$ cat config.mk
export PLATFORM = asap7
export DESIGN_NAME = bc_round_ctrl
export DESIGN_NICKNAME = d
export VERILOG_FILES = /design/src/rtl/bc_round_ctrl.sv
export SDC_FILE = /design/constraint.sdc
export NUM_CORES = 1
export LEC_CHECK = 0
export BUFFER_PORTS_ARGS = -buffer_cell BUFx3_ASAP7_75t_R
export CAP_MARGIN = 20
export CORE_UTILIZATION = 25
export CORNER = BC
export CTS_BUF_LIST = BUFx8_ASAP7_75t_R
export DETAILED_ROUTE_END_ITERATION = 16
export GPL_ROUTABILITY_DRIVEN = 1
export SETUP_SLACK_MARGIN = 30.0
export SYNTH_ARGS = -nofsm -noshare
export SYNTH_HDL_FRONTEND = slang
export SYNTH_SLANG_ARGS = --single-unit
$ cat constraint.sdc
# times in ps, capacitances in fF
create_clock -name clk -period 210 [get_ports clk]
set_input_delay 0 -clock clk [delete_from_list [all_inputs] [get_ports clk]]
set_output_delay 0 -clock clk [all_outputs]
set_load 1 [all_outputs]
$ cat src/rtl/bc_round_ctrl.sv
// Bulls/cows round controller: gates the comparator via save, tallies each guess,
// counts attempts and reports WIN/LOSE for the display logic.
module bc_round_ctrl #(
    parameter int unsigned MAX_TRIES = 8,
    parameter int unsigned CNT_W     = 4
) (
    input  logic             clk,
    input  logic             rst,
    input  logic             start,
    input  logic             lock_secret,
    input  logic             submit,
    input  logic [3:0]       bulls,
    input  logic [3:0]       cows,
    output logic             save,
    output logic [2:0]       bull_cnt,
    output logic [2:0]       cow_cnt,
    output logic [CNT_W-1:0] attempts,
    output logic             result_valid,
    output logic             win,
    output logic             lose,
    output logic [2:0]       state
);

    localparam int unsigned POS_W = 4;
    localparam int unsigned SUM_W = 3;

    typedef enum logic [2:0] {
        ST_IDLE  = 3'd0,
        ST_SETUP = 3'd1,
        ST_PLAY  = 3'd2,
        ST_WIN   = 3'd3,
        ST_LOSE  = 3'd4
    } state_t;

    state_t           state_q;
    logic [POS_W-1:0] cows_only;
    logic [SUM_W-1:0] bull_sum;
    logic [SUM_W-1:0] cow_sum;
    logic [CNT_W-1:0] attempts_inc;

    // A position flagged as both bull and cow counts only as a bull.
    always_comb begin
        cows_only    = cows & ~bulls;
        bull_sum     = '0;
        cow_sum      = '0;
        for (int i = 0; i < int'(POS_W); i++) begin
            bull_sum = bull_sum + SUM_W'(bulls[i]);
            cow_sum  = cow_sum + SUM_W'(cows_only[i]);
        end
        attempts_inc = attempts + CNT_W'(1);
    end

    always_ff @(posedge clk) begin
        if (rst) begin
            state_q      <= ST_IDLE;
            save         <= 1'b1;
            bull_cnt     <= '0;
            cow_cnt      <= '0;
            attempts     <= '0;
            result_valid <= 1'b0;
            win          <= 1'b0;
            lose         <= 1'b0;
        end else begin
            result_valid <= 1'b0;
            if (start) begin
                // start aborts any round, dropping a concurrent submit
                state_q  <= ST_SETUP;
                save     <= 1'b1;
                bull_cnt <= '0;
                cow_cnt  <= '0;
                attempts <= '0;
                win      <= 1'b0;
                lose     <= 1'b0;
            end else begin
                case (state_q)
                    ST_SETUP: begin
                        if (lock_secret) begin
                            state_q <= ST_PLAY;
                            save    <= 1'b0;
                        end
                    end
                    ST_PLAY: begin
                        if (submit) begin
                            bull_cnt     <= bull_sum;
                            cow_cnt      <= cow_sum;
                            attempts     <= attempts_inc;
                            result_valid <= 1'b1;
                            if (bull_sum == SUM_W'(POS_W)) begin
                                state_q <= ST_WIN;
                                save    <= 1'b1;
                                win     <= 1'b1;
                            end else if (attempts_inc == CNT_W'(MAX_TRIES)) begin
                                state_q <= ST_LOSE;
                                save    <= 1'b1;
                                lose    <= 1'b1;
                            end
                        end
                    end
                    ST_IDLE, ST_WIN, ST_LOSE: begin
                        state_q <= state_q;
                    end
                    default: begin
                        state_q <= ST_IDLE;
                        save    <= 1'b1;
                        win     <= 1'b0;
                        lose    <= 1'b0;
                    end
                endcase
            end
        end
    end

    assign state = state_q;

endmodule

$ cat asap7_excerpts/config.mk
# Excerpt of asap7/config.mk
# A value set with ?= is a default, which the design's own settings replace.
export DONT_USE_CELLS          = *x1p*_ASAP7* *xp*_ASAP7*
export DONT_USE_CELLS          += SDF* ICG*
export PLACE_DENSITY ?= 0.60
export MIN_ROUTING_LAYER       ?= M2
export MIN_CLK_ROUTING_LAYER   ?= M4
export MAX_ROUTING_LAYER       ?= M7
$ cat asap7_excerpts/tech.lef
# Excerpt of asap7/lef/asap7_tech_1x_201209.lef
LAYER M1
  TYPE ROUTING ;
  DIRECTION VERTICAL ;
  PITCH 0.036 ;
  WIDTH 0.018 ;
END M1
LAYER M2
  TYPE ROUTING ;
  DIRECTION HORIZONTAL ;
  WIDTH 0.018 ;
  PITCH 0.045 0.036 ;
END M2
LAYER M3
  TYPE ROUTING ;
  DIRECTION VERTICAL ;
  PITCH 0.036 ;
  WIDTH 0.018 ;
END M3
LAYER M4
  TYPE ROUTING ;
  DIRECTION HORIZONTAL ;
  PITCH 0.048 ;
  WIDTH 0.024 ;
END M4
LAYER M5
  TYPE ROUTING ;
  DIRECTION VERTICAL ;
  PITCH 0.048 ;
  WIDTH 0.024 ;
END M5
LAYER M6
  TYPE ROUTING ;
  DIRECTION HORIZONTAL ;
  PITCH 0.064 ;
  WIDTH 0.032 ;
END M6
LAYER M7
  TYPE ROUTING ;
  DIRECTION VERTICAL ;
  PITCH 0.064 ;
  WIDTH 0.032 ;
  TYPE ROUTING ;
  DIRECTION VERTICAL ;
END M7
# Excerpt of asap7/lef/asap7sc7p5t_28_R_1x_220121a.lef
SITE asap7sc7p5t
  CLASS CORE ;
  SIZE 0.054 BY 0.270 ;
END asap7sc7p5t
$ cat asap7_excerpts/setRC.tcl
# Excerpt of asap7/setRC.tcl
# Resistance in kohm and capacitance in fF, per um of wire. Final timing uses extracted values instead.
set_layer_rc -layer M2 -resistance 4.62311E-02 -capacitance 1.84542E-01
set_layer_rc -layer M3 -resistance 3.63251E-02 -capacitance 1.53955E-01
set_layer_rc -layer M4 -resistance 2.03083E-02 -capacitance 1.89434E-01
set_layer_rc -layer M5 -resistance 1.93005E-02 -capacitance 1.71593E-01
set_layer_rc -layer M6 -resistance 1.18619E-02 -capacitance 1.76146E-01
set_layer_rc -layer M7 -resistance 1.25311E-02 -capacitance 1.47030E-01
set_wire_rc -signal -resistance 3.23151E-02 -capacitance 1.73323E-01
set_wire_rc -clock -resistance 5.13971E-02 -capacitance 1.44549E-01
$ cat asap7_excerpts/cells.lib
/* Excerpt of the cell library that the flow read, with its values unchanged. Cells: for some kinds
   of gate, the type with the most instances after synthesis of run 1. It also covers part of the
   worst setup path after layout of run 1. Delay tables are given for some arcs of that path, cut to
   the rows and columns near its slews and loads. Where several tables fit an arc's edges, the
   slowest sets its delay; tables that set no delay on this path are left out. Further tables are
   examples, with their first few index points only. All files have the units and conditions of the
   first. Other cells, attributes and tables are omitted. */
/* asap7/lib/NLDM/asap7sc7p5t_AO_RVT_FF_nldm_211120.lib.gz */
library (asap7sc7p5t_AO_RVT_FF_nldm_211120) {
  delay_model : table_lookup;
  capacitive_load_unit (1,ff);
  leakage_power_unit : "1pW";
  time_unit : "1ps";
  voltage_unit : "1V";
  nom_temperature : 0;
  nom_voltage : 0.77;
  operating_conditions (PVT_0P77V_0C) {
    process : 1;
    temperature : 0;
    voltage : 0.77;
  }
  cell (AO21x1_ASAP7_75t_R) {
    area : 0.08748;
    leakage_power () {
      value : 82.0151;
    }
    pin (Y) {
      direction : output;
      function : "(A1 * A2) + (B)";
    }
    pin (A1) {
      direction : input;
      capacitance : 0.620008;
    }
    pin (A2) {
      direction : input;
      capacitance : 0.634173;
    }
    pin (B) {
      direction : input;
      capacitance : 0.634463;
    }
  }
}
/* asap7/lib/NLDM/asap7sc7p5t_INVBUF_RVT_FF_nldm_220122.lib.gz */
library (asap7sc7p5t_INVBUF_RVT_FF_nldm_211120) {
  cell (INVx1_ASAP7_75t_R) {
    area : 0.04374;
    leakage_power () {
      value : 32.6162;
    }
    pin (Y) {
      direction : output;
      function : "!A";
    }
    pin (A) {
      direction : input;
      capacitance : 0.683716;
    }
  }
}
/* asap7/lib/NLDM/asap7sc7p5t_OA_RVT_FF_nldm_211120.lib.gz */
library (asap7sc7p5t_OA_RVT_FF_nldm_211120) {
  cell (OA211x2_ASAP7_75t_R) {
    area : 0.11664;
    leakage_power () {
      value : 109.87;
    }
    pin (Y) {
      direction : output;
      function : "(A1 * B * C) + (A2 * B * C)";
    }
    pin (A1) {
      direction : input;
      capacitance : 0.541166;
    }
    pin (A2) {
      direction : input;
      capacitance : 0.570419;
    }
    pin (B) {
      direction : input;
      capacitance : 0.437017;
    }
    pin (C) {
      direction : input;
      capacitance : 0.447261;
    }
  }
}
/* asap7/lib/NLDM/asap7sc7p5t_SIMPLE_RVT_FF_nldm_211120.lib.gz */
library (asap7sc7p5t_SIMPLE_RVT_FF_nldm_250407) {
  lu_table_template (delay_template_7x7) {
    variable_1 : input_net_transition;
    variable_2 : total_output_net_capacitance;
  }
  cell (AND2x2_ASAP7_75t_R) {
    area : 0.08748;
    cell_leakage_power : 91.3895;
    leakage_power () {
      value : 91.3895;
    }
    pin (Y) {
      direction : output;
      function : "(A * B)";
    }
    pin (A) {
      direction : input;
      capacitance : 0.565527;
    }
    pin (B) {
      direction : input;
      capacitance : 0.577011;
    }
  }
  cell (AND2x4_ASAP7_75t_R) {
    area : 0.1458;
    pin (Y) {
      direction : output;
      function : "(A * B)";
      timing () {
        related_pin : "B";
        timing_sense : positive_unate;
        timing_type : combinational;
        cell_fall (delay_template_7x7) {
          index_1 ("10, 20");
          index_2 ("2.88, 5.76");
          values ( \
            "15.0591, 17.2763", \
            "18.1853, 20.4022" \
          );
        }
      }
    }
    pin (A) {
      direction : input;
      capacitance : 1.12829;
    }
    pin (B) {
      direction : input;
      capacitance : 1.0873;
    }
  }
  cell (NAND2x2_ASAP7_75t_R) {
    area : 0.1458;
    pin (Y) {
      direction : output;
      function : "(!A) + (!B)";
      timing () {
        related_pin : "A";
        timing_sense : negative_unate;
        timing_type : combinational;
        cell_fall (delay_template_7x7) {
          index_1 ("40, 80, 160");
          index_2 ("1.44, 2.88, 5.76");
          values ( \
            "8.84472, 11.3247, 15.4334", \
            "9.82737, 13.1816, 18.6241", \
            "9.48937, 14.1898, 21.6248" \
          );
        }
      }
    }
    pin (A) {
      direction : input;
      capacitance : 2.09909;
    }
    pin (B) {
      direction : input;
      capacitance : 2.22176;
    }
  }
  cell (XNOR2x1_ASAP7_75t_R) {
    area : 0.17496;
    pin (Y) {
      direction : output;
      function : "(A * B) + (!A * !B)";
      timing () {
        related_pin : "B";
        timing_sense : positive_unate;
        timing_type : combinational;
        when : "A";
        cell_fall (delay_template_7x7) {
          index_1 ("5, 10, 20, 40");
          index_2 ("0.72, 1.44, 2.88");
          values ( \
            "12.7984, 14.541, 17.7088", \
            "14.4769, 16.2106, 19.374", \
            "17.4439, 19.1772, 22.3421", \
            "21.6984, 23.4853, 26.6843" \
          );
        }
      }
    }
    pin (A) {
      direction : input;
      capacitance : 1.68122;
    }
    pin (B) {
      direction : input;
      capacitance : 1.69924;
    }
  }
}
/* asap7/lib/NLDM/asap7sc7p5t_SEQ_RVT_FF_nldm_220123.lib */
library (asap7sc7p5t_SEQ_RVT_FF_nldm_220123) {
  lu_table_template (delay_template_7x7) {
    variable_1 : input_net_transition;
    variable_2 : total_output_net_capacitance;
  }
  power_lut_template (passive_power_template_7x1) {
    variable_1 : input_transition_time;
  }
  cell (DFFHQNx1_ASAP7_75t_R) {
    area : 0.2916;
    leakage_power () {
      value : 150.698;
    }
    pin (QN) {
      direction : output;
      function : "IQN";
      timing () {
        related_pin : "CLK";
        timing_sense : non_unate;
        timing_type : rising_edge;
        cell_rise (delay_template_7x7) {
          index_1 ("5, 10, 20, 40");
          index_2 ("5.76, 11.52");
          values ( \
            "51.6495, 67.6078", \
            "53.2093, 69.1807", \
            "55.7888, 71.7458", \
            "59.4977, 75.4545" \
          );
        }
      }
    }
    pin (CLK) {
      direction : input;
      capacitance : 0.52201;
      internal_power () {
        when : "(!D * !QN)";
        fall_power (passive_power_template_7x1) {
          index_1 ("5, 10");
          values ( \
            "0.729938, 0.724046" \
          );
        }
      }
    }
    pin (D) {
      direction : input;
      capacitance : 0.62135;
    }
    ff (IQN,IQNN) {
      clocked_on : "CLK";
      next_state : "!D";
    }
  }
}
The excerpt's cells in the synthesized netlist of run 1
Cells by type
  INVx1: number 23, area of all instances 1.006 um2
  DFFHQNx1: number 17, area of all instances 4.957 um2
  AND2x2: number 11, area of all instances 0.962 um2
  AO21x1: number 6, area of all instances 0.525 um2
  OA211x2: number 4, area of all instances 0.467 um2
  XNOR2x1: number 1, area of all instances 0.175 um2
  AND2x4: number 1, area of all instances 0.146 um2
  NAND2x2: number 1, area of all instances 0.146 um2
  types not in the excerpt (19): number 48, area of all instances 5.103 um2
  all cells: number 112, area of all instances 13.486 um2

Cell delays on the worst setup path of the routed design of run 1
With extracted wires. A load is pins plus wire; the timer also models wire resistance, so a delay can differ from the table's value at that load.
Launch
  kind: reg2reg
  launch clock arrival: 33.1 ps
Arc by arc
  DFFHQNx1: arc CLK->QN, edges rise->rise, wire delay to the input 0.0 ps, slew at the input 10.8 ps, load 7.57 fF, arc delay 58.2 ps
  NAND2x2: arc A->Y, edges rise->fall, wire delay to the input 0.5 ps, slew at the input 53.8 ps, load 1.39 fF, arc delay 9.1 ps
  OR3x2: arc C->Y, edges fall->fall, wire delay to the input 0.1 ps, slew at the input 12.9 ps, load 7.06 fF, arc delay 34.7 ps
  OR4x1: arc D->Y, edges fall->fall, wire delay to the input 0.6 ps, slew at the input 26.3 ps, load 2.47 fF, arc delay 34.7 ps
  XNOR2x1: arc B->Y, edges fall->fall, wire delay to the input 0.2 ps, slew at the input 19.7 ps, load 1.19 fF, arc delay 18.4 ps
  AND2x4: arc B->Y, edges fall->fall, wire delay to the input 0.1 ps, slew at the input 11.8 ps, load 0.67 fF, arc delay 13.9 ps
End of the path
  data arrival time: 203.8 ps
  required time: 239.9 ps
  setup slack: 36.1 ps

==> metrics, run 1 <==
Mapped Nets=127; chip height=between 9 and 10 um; WP data required=240 ps; Peak VDD IR=0.00355 V; most frequent cells in the layout=BUFx3, INVx1, DFFHQNx1; Final Hold Viols=0; total grt overflow=0; largest net degree at the start of global routing=17; Worst-Skew Late Latency=33 ps; first-pass detailed-route iteration total=2; Area Growth Syn to Fin=33.2%; Clock Path Buffers=2; slowest stage delay, CP=58 ps; type of origin of the critical path=register; Min Clock Period, post-route=174 ps; Initial Utilization=26.4%; count of input and output buffers=29; period utilisation layout=between 80% and 90%; placed insts=between 150 and 200; library cells used by synthesis=27; antenna-violating nets left=0; CTS tree=done; Detailed Place HPWL=198 um; post-DR wirelength/cell=~1.2 um; share of the synthesized area in the top cell type=between 30% and 40%; Layout Skew=between 0.8 and 0.9 ps; Die Wd=9.34 um; number of synthesized register bits=17; DRT iter0 DRCs=6; share of cells above drive strength 1=45.8%; crit path max-delay cell type=DFFHQNx1; Placer Congestion=approximately 0.5; hold_ws=0.531 ps; nature of the critical path endpoint=register; worst min path class=in -> reg; status=completed; RSZ-0062 raised after global routing=no; CTS clk-pin slew, worst paths=between 10 and 15 ps; Synth Cell Area=13.5 sq um; Antenna Cells=0; Slew headroom=roughly 74%; Clk Tree Root Cell=BUFx8; Layout Nets=between 150 and 200; global-route wire length before repair=425 um; xor/xnor share of the synthesized area=4.86%; DR vias=between 900 and 1000; Synth area leaders=DFFHQNx1, INVx1, AND2x2; syn avg cell area=0.120 sq um; routed vias/inst=4.88; Worst Tran Pin Value=approximately 82 ps; # setup viols final=0; clock sink count=17; PwrDens=around 15000 mW/mm^2; Leak=11.9 nW; area leader, netlist=DFFHQNx1; M3 Wirelength=between 100 and 150 um; sequential fraction of the synthesis area=36.8%; max cap viols=0; Slew Viols, Final=0; CORE AREA=a little over 50 sq um; critical path class=reg -> reg; compound-gate portion of the synthesized area=between 15 and 20%; worst-path fanout max=8; Site Rows=26; Worst EP arrival=204 ps; cells after synthesis=112; final cell count without fillers=196; Pwr Total=278 uW; H-tree depth=1; Synth Warn #=1; TritonCTS buffer count=3; DR WL M4=26 um; Tot GR Track Use=3.73%; Fin Setup TNS=0 ps; final WL=roughly 240 um; die area=87.3 sq um; vias in the first global route=1013; most common cell after layout, fill and taps aside=BUFx3; Adder-Cell Fraction of Synth Area=3.03%; Ports=30; Simple-Gate Fraction of Synth Area=24.8%; # DRC=0; Routed M2 length=95 um; largest family of logic cells by synthesized area=simple AND/OR/NAND/NOR gates; Peak Freq=5750 MHz; critical-path cell list=NAND2x2 > OR3x2 > OR4x1 > XNOR2x1 > AND2x4
-- sequential cells by signal, summed over array words and instances, names as in the netlist --
signal and count:
save 1, state 3, attempts 4, win 1, bull_cnt 3, lose 1, cow_cnt 3, result_valid 1
-- stage by stage --
stage	cell area (sq um)	setup slack, ps	util [%]
detailed placement	17.1	27.4	33.5
CTS	17.9	32.4	35.1
global route	18.0	31.6	35.1
finish	18.0	36.1	35.1
global placement	17.1	26.2	33.5
floorplan	13.5	44.5	-
-- kinds of logic after synthesis --
group / after synthesis
AOI/OAI and AO/OA: 24
xor gates and xnor gates: 4
adders and majority gates: 2
buffers and inverters: 29
DFF: 17
and+or+nand+nor: 36
-- where the power goes --
part / switching, mW / leakage (nW) / internal [mW]
sequential: 0.00253 / 2.76 / 0.124
combinational: 0.0196 / 8.69 / 0.0226
clock: 0.0426 / 0.489 / 0.0662
total: 0.0647 / 11.9 / 0.213
-- final timing paths --
path                    startpoint                       end  slack, ps  depth (start not counted)
max reg2reg  state[0]$_SDFFE_PP0P_  attempts[3]$_SDFFE_PP0P_         36                          5
max          state[0]$_SDFFE_PP0P_  attempts[3]$_SDFFE_PP0P_         36                          5
min                    lock_secret         save$_SDFFE_PP1P_        0.5                          5
min reg2reg      lose$_SDFFE_PP0P_         lose$_SDFFE_PP0P_         38                          1
-- synth_stat cells, drive strengths merged --
library cell  instances
NOR2                  3
BUF                   4
INV                  25
OR2                   2
AND4                  2
OAI22                 1
XNOR2                 4
AO21                  6
OAI21                 4
OA21                  4
AND2                 12
FA                    2
DFFHQN               17
AND3                  7
NAND2                 4
OR3                   4
OR4                   2
OA211                 4
AOI21                 5
-- routing by layer --
layer,track usage [%],part of all wire [%],vias up
M7,0,0,-
M6,0,0,0
M5,1.22,4.1,0
M4,2.77,11,13
M3,6.77,46,42
M2,7.61,39,489
M1,-,-,413
-- worst max-delay path, delay by kind of cell, from the launching register on --
| kind | cells | cell delay (ps) |
|---|---|---|
| and+or+nand+nor | 4 | 92 |
| DFF | 1 | 58 |
| xor gates and xnor gates | 1 | 18 |
-- repair_timing --
item                                    in CTS  in global routing
endpoints found under the setup margin       0                  1
setup buffers                                0                  0
resized for setup                            0                  1
hold endpoints to repair                     1                  0
hold buffers                                 3                  0
-- final cells by class --
class / instances / area [sq um]
Inverter: 25 / 1.14
Clock inverter: 1 / 0.0583
Timing Repair Buffer: 32 / 2.76
Sequential cell: 17 / 4.96
Clock buffer: 3 / 0.525
Fill cell: 252 / 33.2
Multi-Input combinational cell: 66 / 7.01
Tap cell: 52 / 1.52
No activity file was read; power rests on OpenSTA's default activity.
==> run 2, diff against run 1 <==
clock period = 162 ps   (was 210 ps; I/O delays follow)
==> metrics, run 2 (synthesis gave the netlist of run 1 again) <==
status=completed; worst reg2reg setup slack=9 ps (-27 ps); Tot GR Track Use=4.17% (+0.44 points); GRT M4 Usage=2.48% (-0.28 points); Final Hold Viols=0 (unchanged); FF-to-FF End=attempts[3]$_SDFFE_PP0P_; CORE AREA=51.2 sq um (unchanged); Peak Freq=6530 MHz (+14%); die area=87.3 sq um (unchanged); worst min path class=in -> reg; Worst Tran Pin Value=85.8 ps (+4.10 ps); Util after Layout=38.5% (+3.4 points); share of cells above drive strength 1=52.5% (+6.6 points); Antenna Cells=0 (unchanged); Placer Congestion=0.494 (-0.48%); worst r2r src=state[0]$_SDFFE_PP0P_; nature of the critical path endpoint=register; TritonCTS buffer count=3 (unchanged); Ports=30 (unchanged); R2R depth=6 (+1); DRT iter0 DRCs=3 (-3); final WL=258 um (+6.2%); RSZ-0062 raised after global routing=yes; routed vias/inst=4.95 (+1.4%); Pwr Total=380 uW (+37%); most frequent cells in the layout=BUFx3, INVx1, DFFHQNx1; Clock Path Buffers=2 (unchanged); global-route wire length before repair=471 um (+11%); DR vias=1059 (+11%); max cap viols=0 (unchanged); Detailed Place HPWL=219 um (+10%); chip height=9.34 um (unchanged); register area=4.97 sq um (+0.29%); area of the multi-input gates=7.07 sq um (+0.83%); worst-path fanout max=5 (-3); WP data required=193 ps (-47 ps); # setup viols final=0 (unchanged); count of input and output buffers=29 (unchanged); post-DR wirelength/cell=1.21 um (-2.8%); Min Clock Period, post-route=153 ps (-20.9 ps); Worst EP arrival=184 ps (-20 ps); Peak VDD IR=0.00442 V (+25%); hold path endpoint=state[0]$_SDFFE_PP0P_; # fillers=254 (+0.79%); critical path class=reg -> reg; grt peak-use layer=M3; antenna-violating nets left=0 (unchanged); CTS clk-pin slew, worst paths=11 ps (about the same); Leak=14.1 nW (+18%); M3 GRT Util=8.17% (+1.4 points); most common cell after layout, fill and taps aside=BUFx3; first-pass detailed-route iteration total=2 (unchanged); PwrDens=19300 mW/mm^2 (+25%); Slew headroom=73.2% (-1.3 points); hold_ws=2.84 ps (+2.31 ps); H-tree depth=1 (unchanged); Die Wd=9.34 um (unchanged); Area Growth Syn to Fin=46.3%; hold wc startpoint=start; Layout Skew=1.07 ps (+0.183 ps); Layout Nets=178 (+11%); total grt overflow=0 (unchanged); CTS tree=done; # DRC=0 (unchanged); Site Rows=26 (unchanged); max FFs per register=4 (unchanged); clock sink count=17 (unchanged); Worst-Skew Late Latency=34 ps (about the same); Reg with most FFs=attempts; M2 GRT Util=7.94% (+0.33 points); period utilisation layout=94.5% (+12 points); Worst Hold Depth=5 (unchanged); vias in the first global route=1136 (+12%); Initial Utilization=26.4% (unchanged); largest net degree at the start of global routing=17 (unchanged); Clk Tree Root Cell=BUFx8; Slew Viols, Final=0 (unchanged); type of origin of the critical path=register
-- run 2: worst max path at each step --
stage                           from                        to  slack, ps  depth (start not counted)
2_1_floorplan  state[0]$_SDFFE_PP0P_  attempts[3]$_SDFFE_PP0P_       0.02                          6
3_3_place_gp                bulls[0]     state[1]$_SDFFE_PP0P_         -8                          7
3_5_place_dp                bulls[0]     state[1]$_SDFFE_PP0P_        -11                          7
4_1_cts        state[0]$_SDFFE_PP0P_  attempts[3]$_SDFFE_PP0P_          9                          6
5_1_grt        state[0]$_SDFFE_PP0P_  attempts[3]$_SDFFE_PP0P_          5                          6
6_report       state[0]$_SDFFE_PP0P_  attempts[3]$_SDFFE_PP0P_          9                          6
-- run 2: layer usage --
layer  vias to the layer above  routed length, um
M7                           -                  0
M3                          58                115
M5                           0                 14
M6                           0                  0
M2                         537                 98
M1                         449                  -
M4                          15                 30
-- run 2: final cells by class --
cell class | instances | area share (%)
clock inverters | 1 | 0.443
repair buffers | 50 | 22.4
flip-flops and latches | 17 | 25.2
clock buffers | 3 | 2.66
inverters | 25 | 5.76
well taps | 52 | 7.69
multi-input cells | 66 | 35.8
-- run 2: worst max-delay path: stages, from the launching register on --
cell and delay [ps]:
DFFHQNx1 39, BUFx6f 16, NAND2x2 6, OR3x2 27, OR4x1 29, XNOR2x1 18, AND2x4 14
-- run 2: report_power, final --
group | total, mW | internal (mW) | leakage, nW | switching (mW)
clock | 0.148 | 0.0877 | 0.522 | 0.0598
sequential | 0.162 | 0.161 | 2.80 | 0.00116
combinational | 0.0706 | 0.0400 | 10.7 | 0.0306
-- run 2: repair_timing --
item,in CTS,in global routing
hold endpoints to repair,2,0
pin swaps,4,3
hold buffers,5,0
setup buffers,4,0
gates resized for setup,2,1
setup endpoints to repair,17,17
-- run 2: metrics by stage --
step / setup WS (ps) / area, sq um / TNS (ps) / cells
6_report: 8.97 / 19.7 / 0 / 214
5_1_grt: 5.24 / 19.7 / 0 / 214
4_1_cts: 8.81 / 19.7 / 0 / 214
3_5_place_dp: -10.5 / 18.3 / -21.5 / 201
3_3_place_gp: -8.43 / 18.3 / -11.6 / 201
2_1_floorplan: 0.0232 / 13.5 / 0 / 112
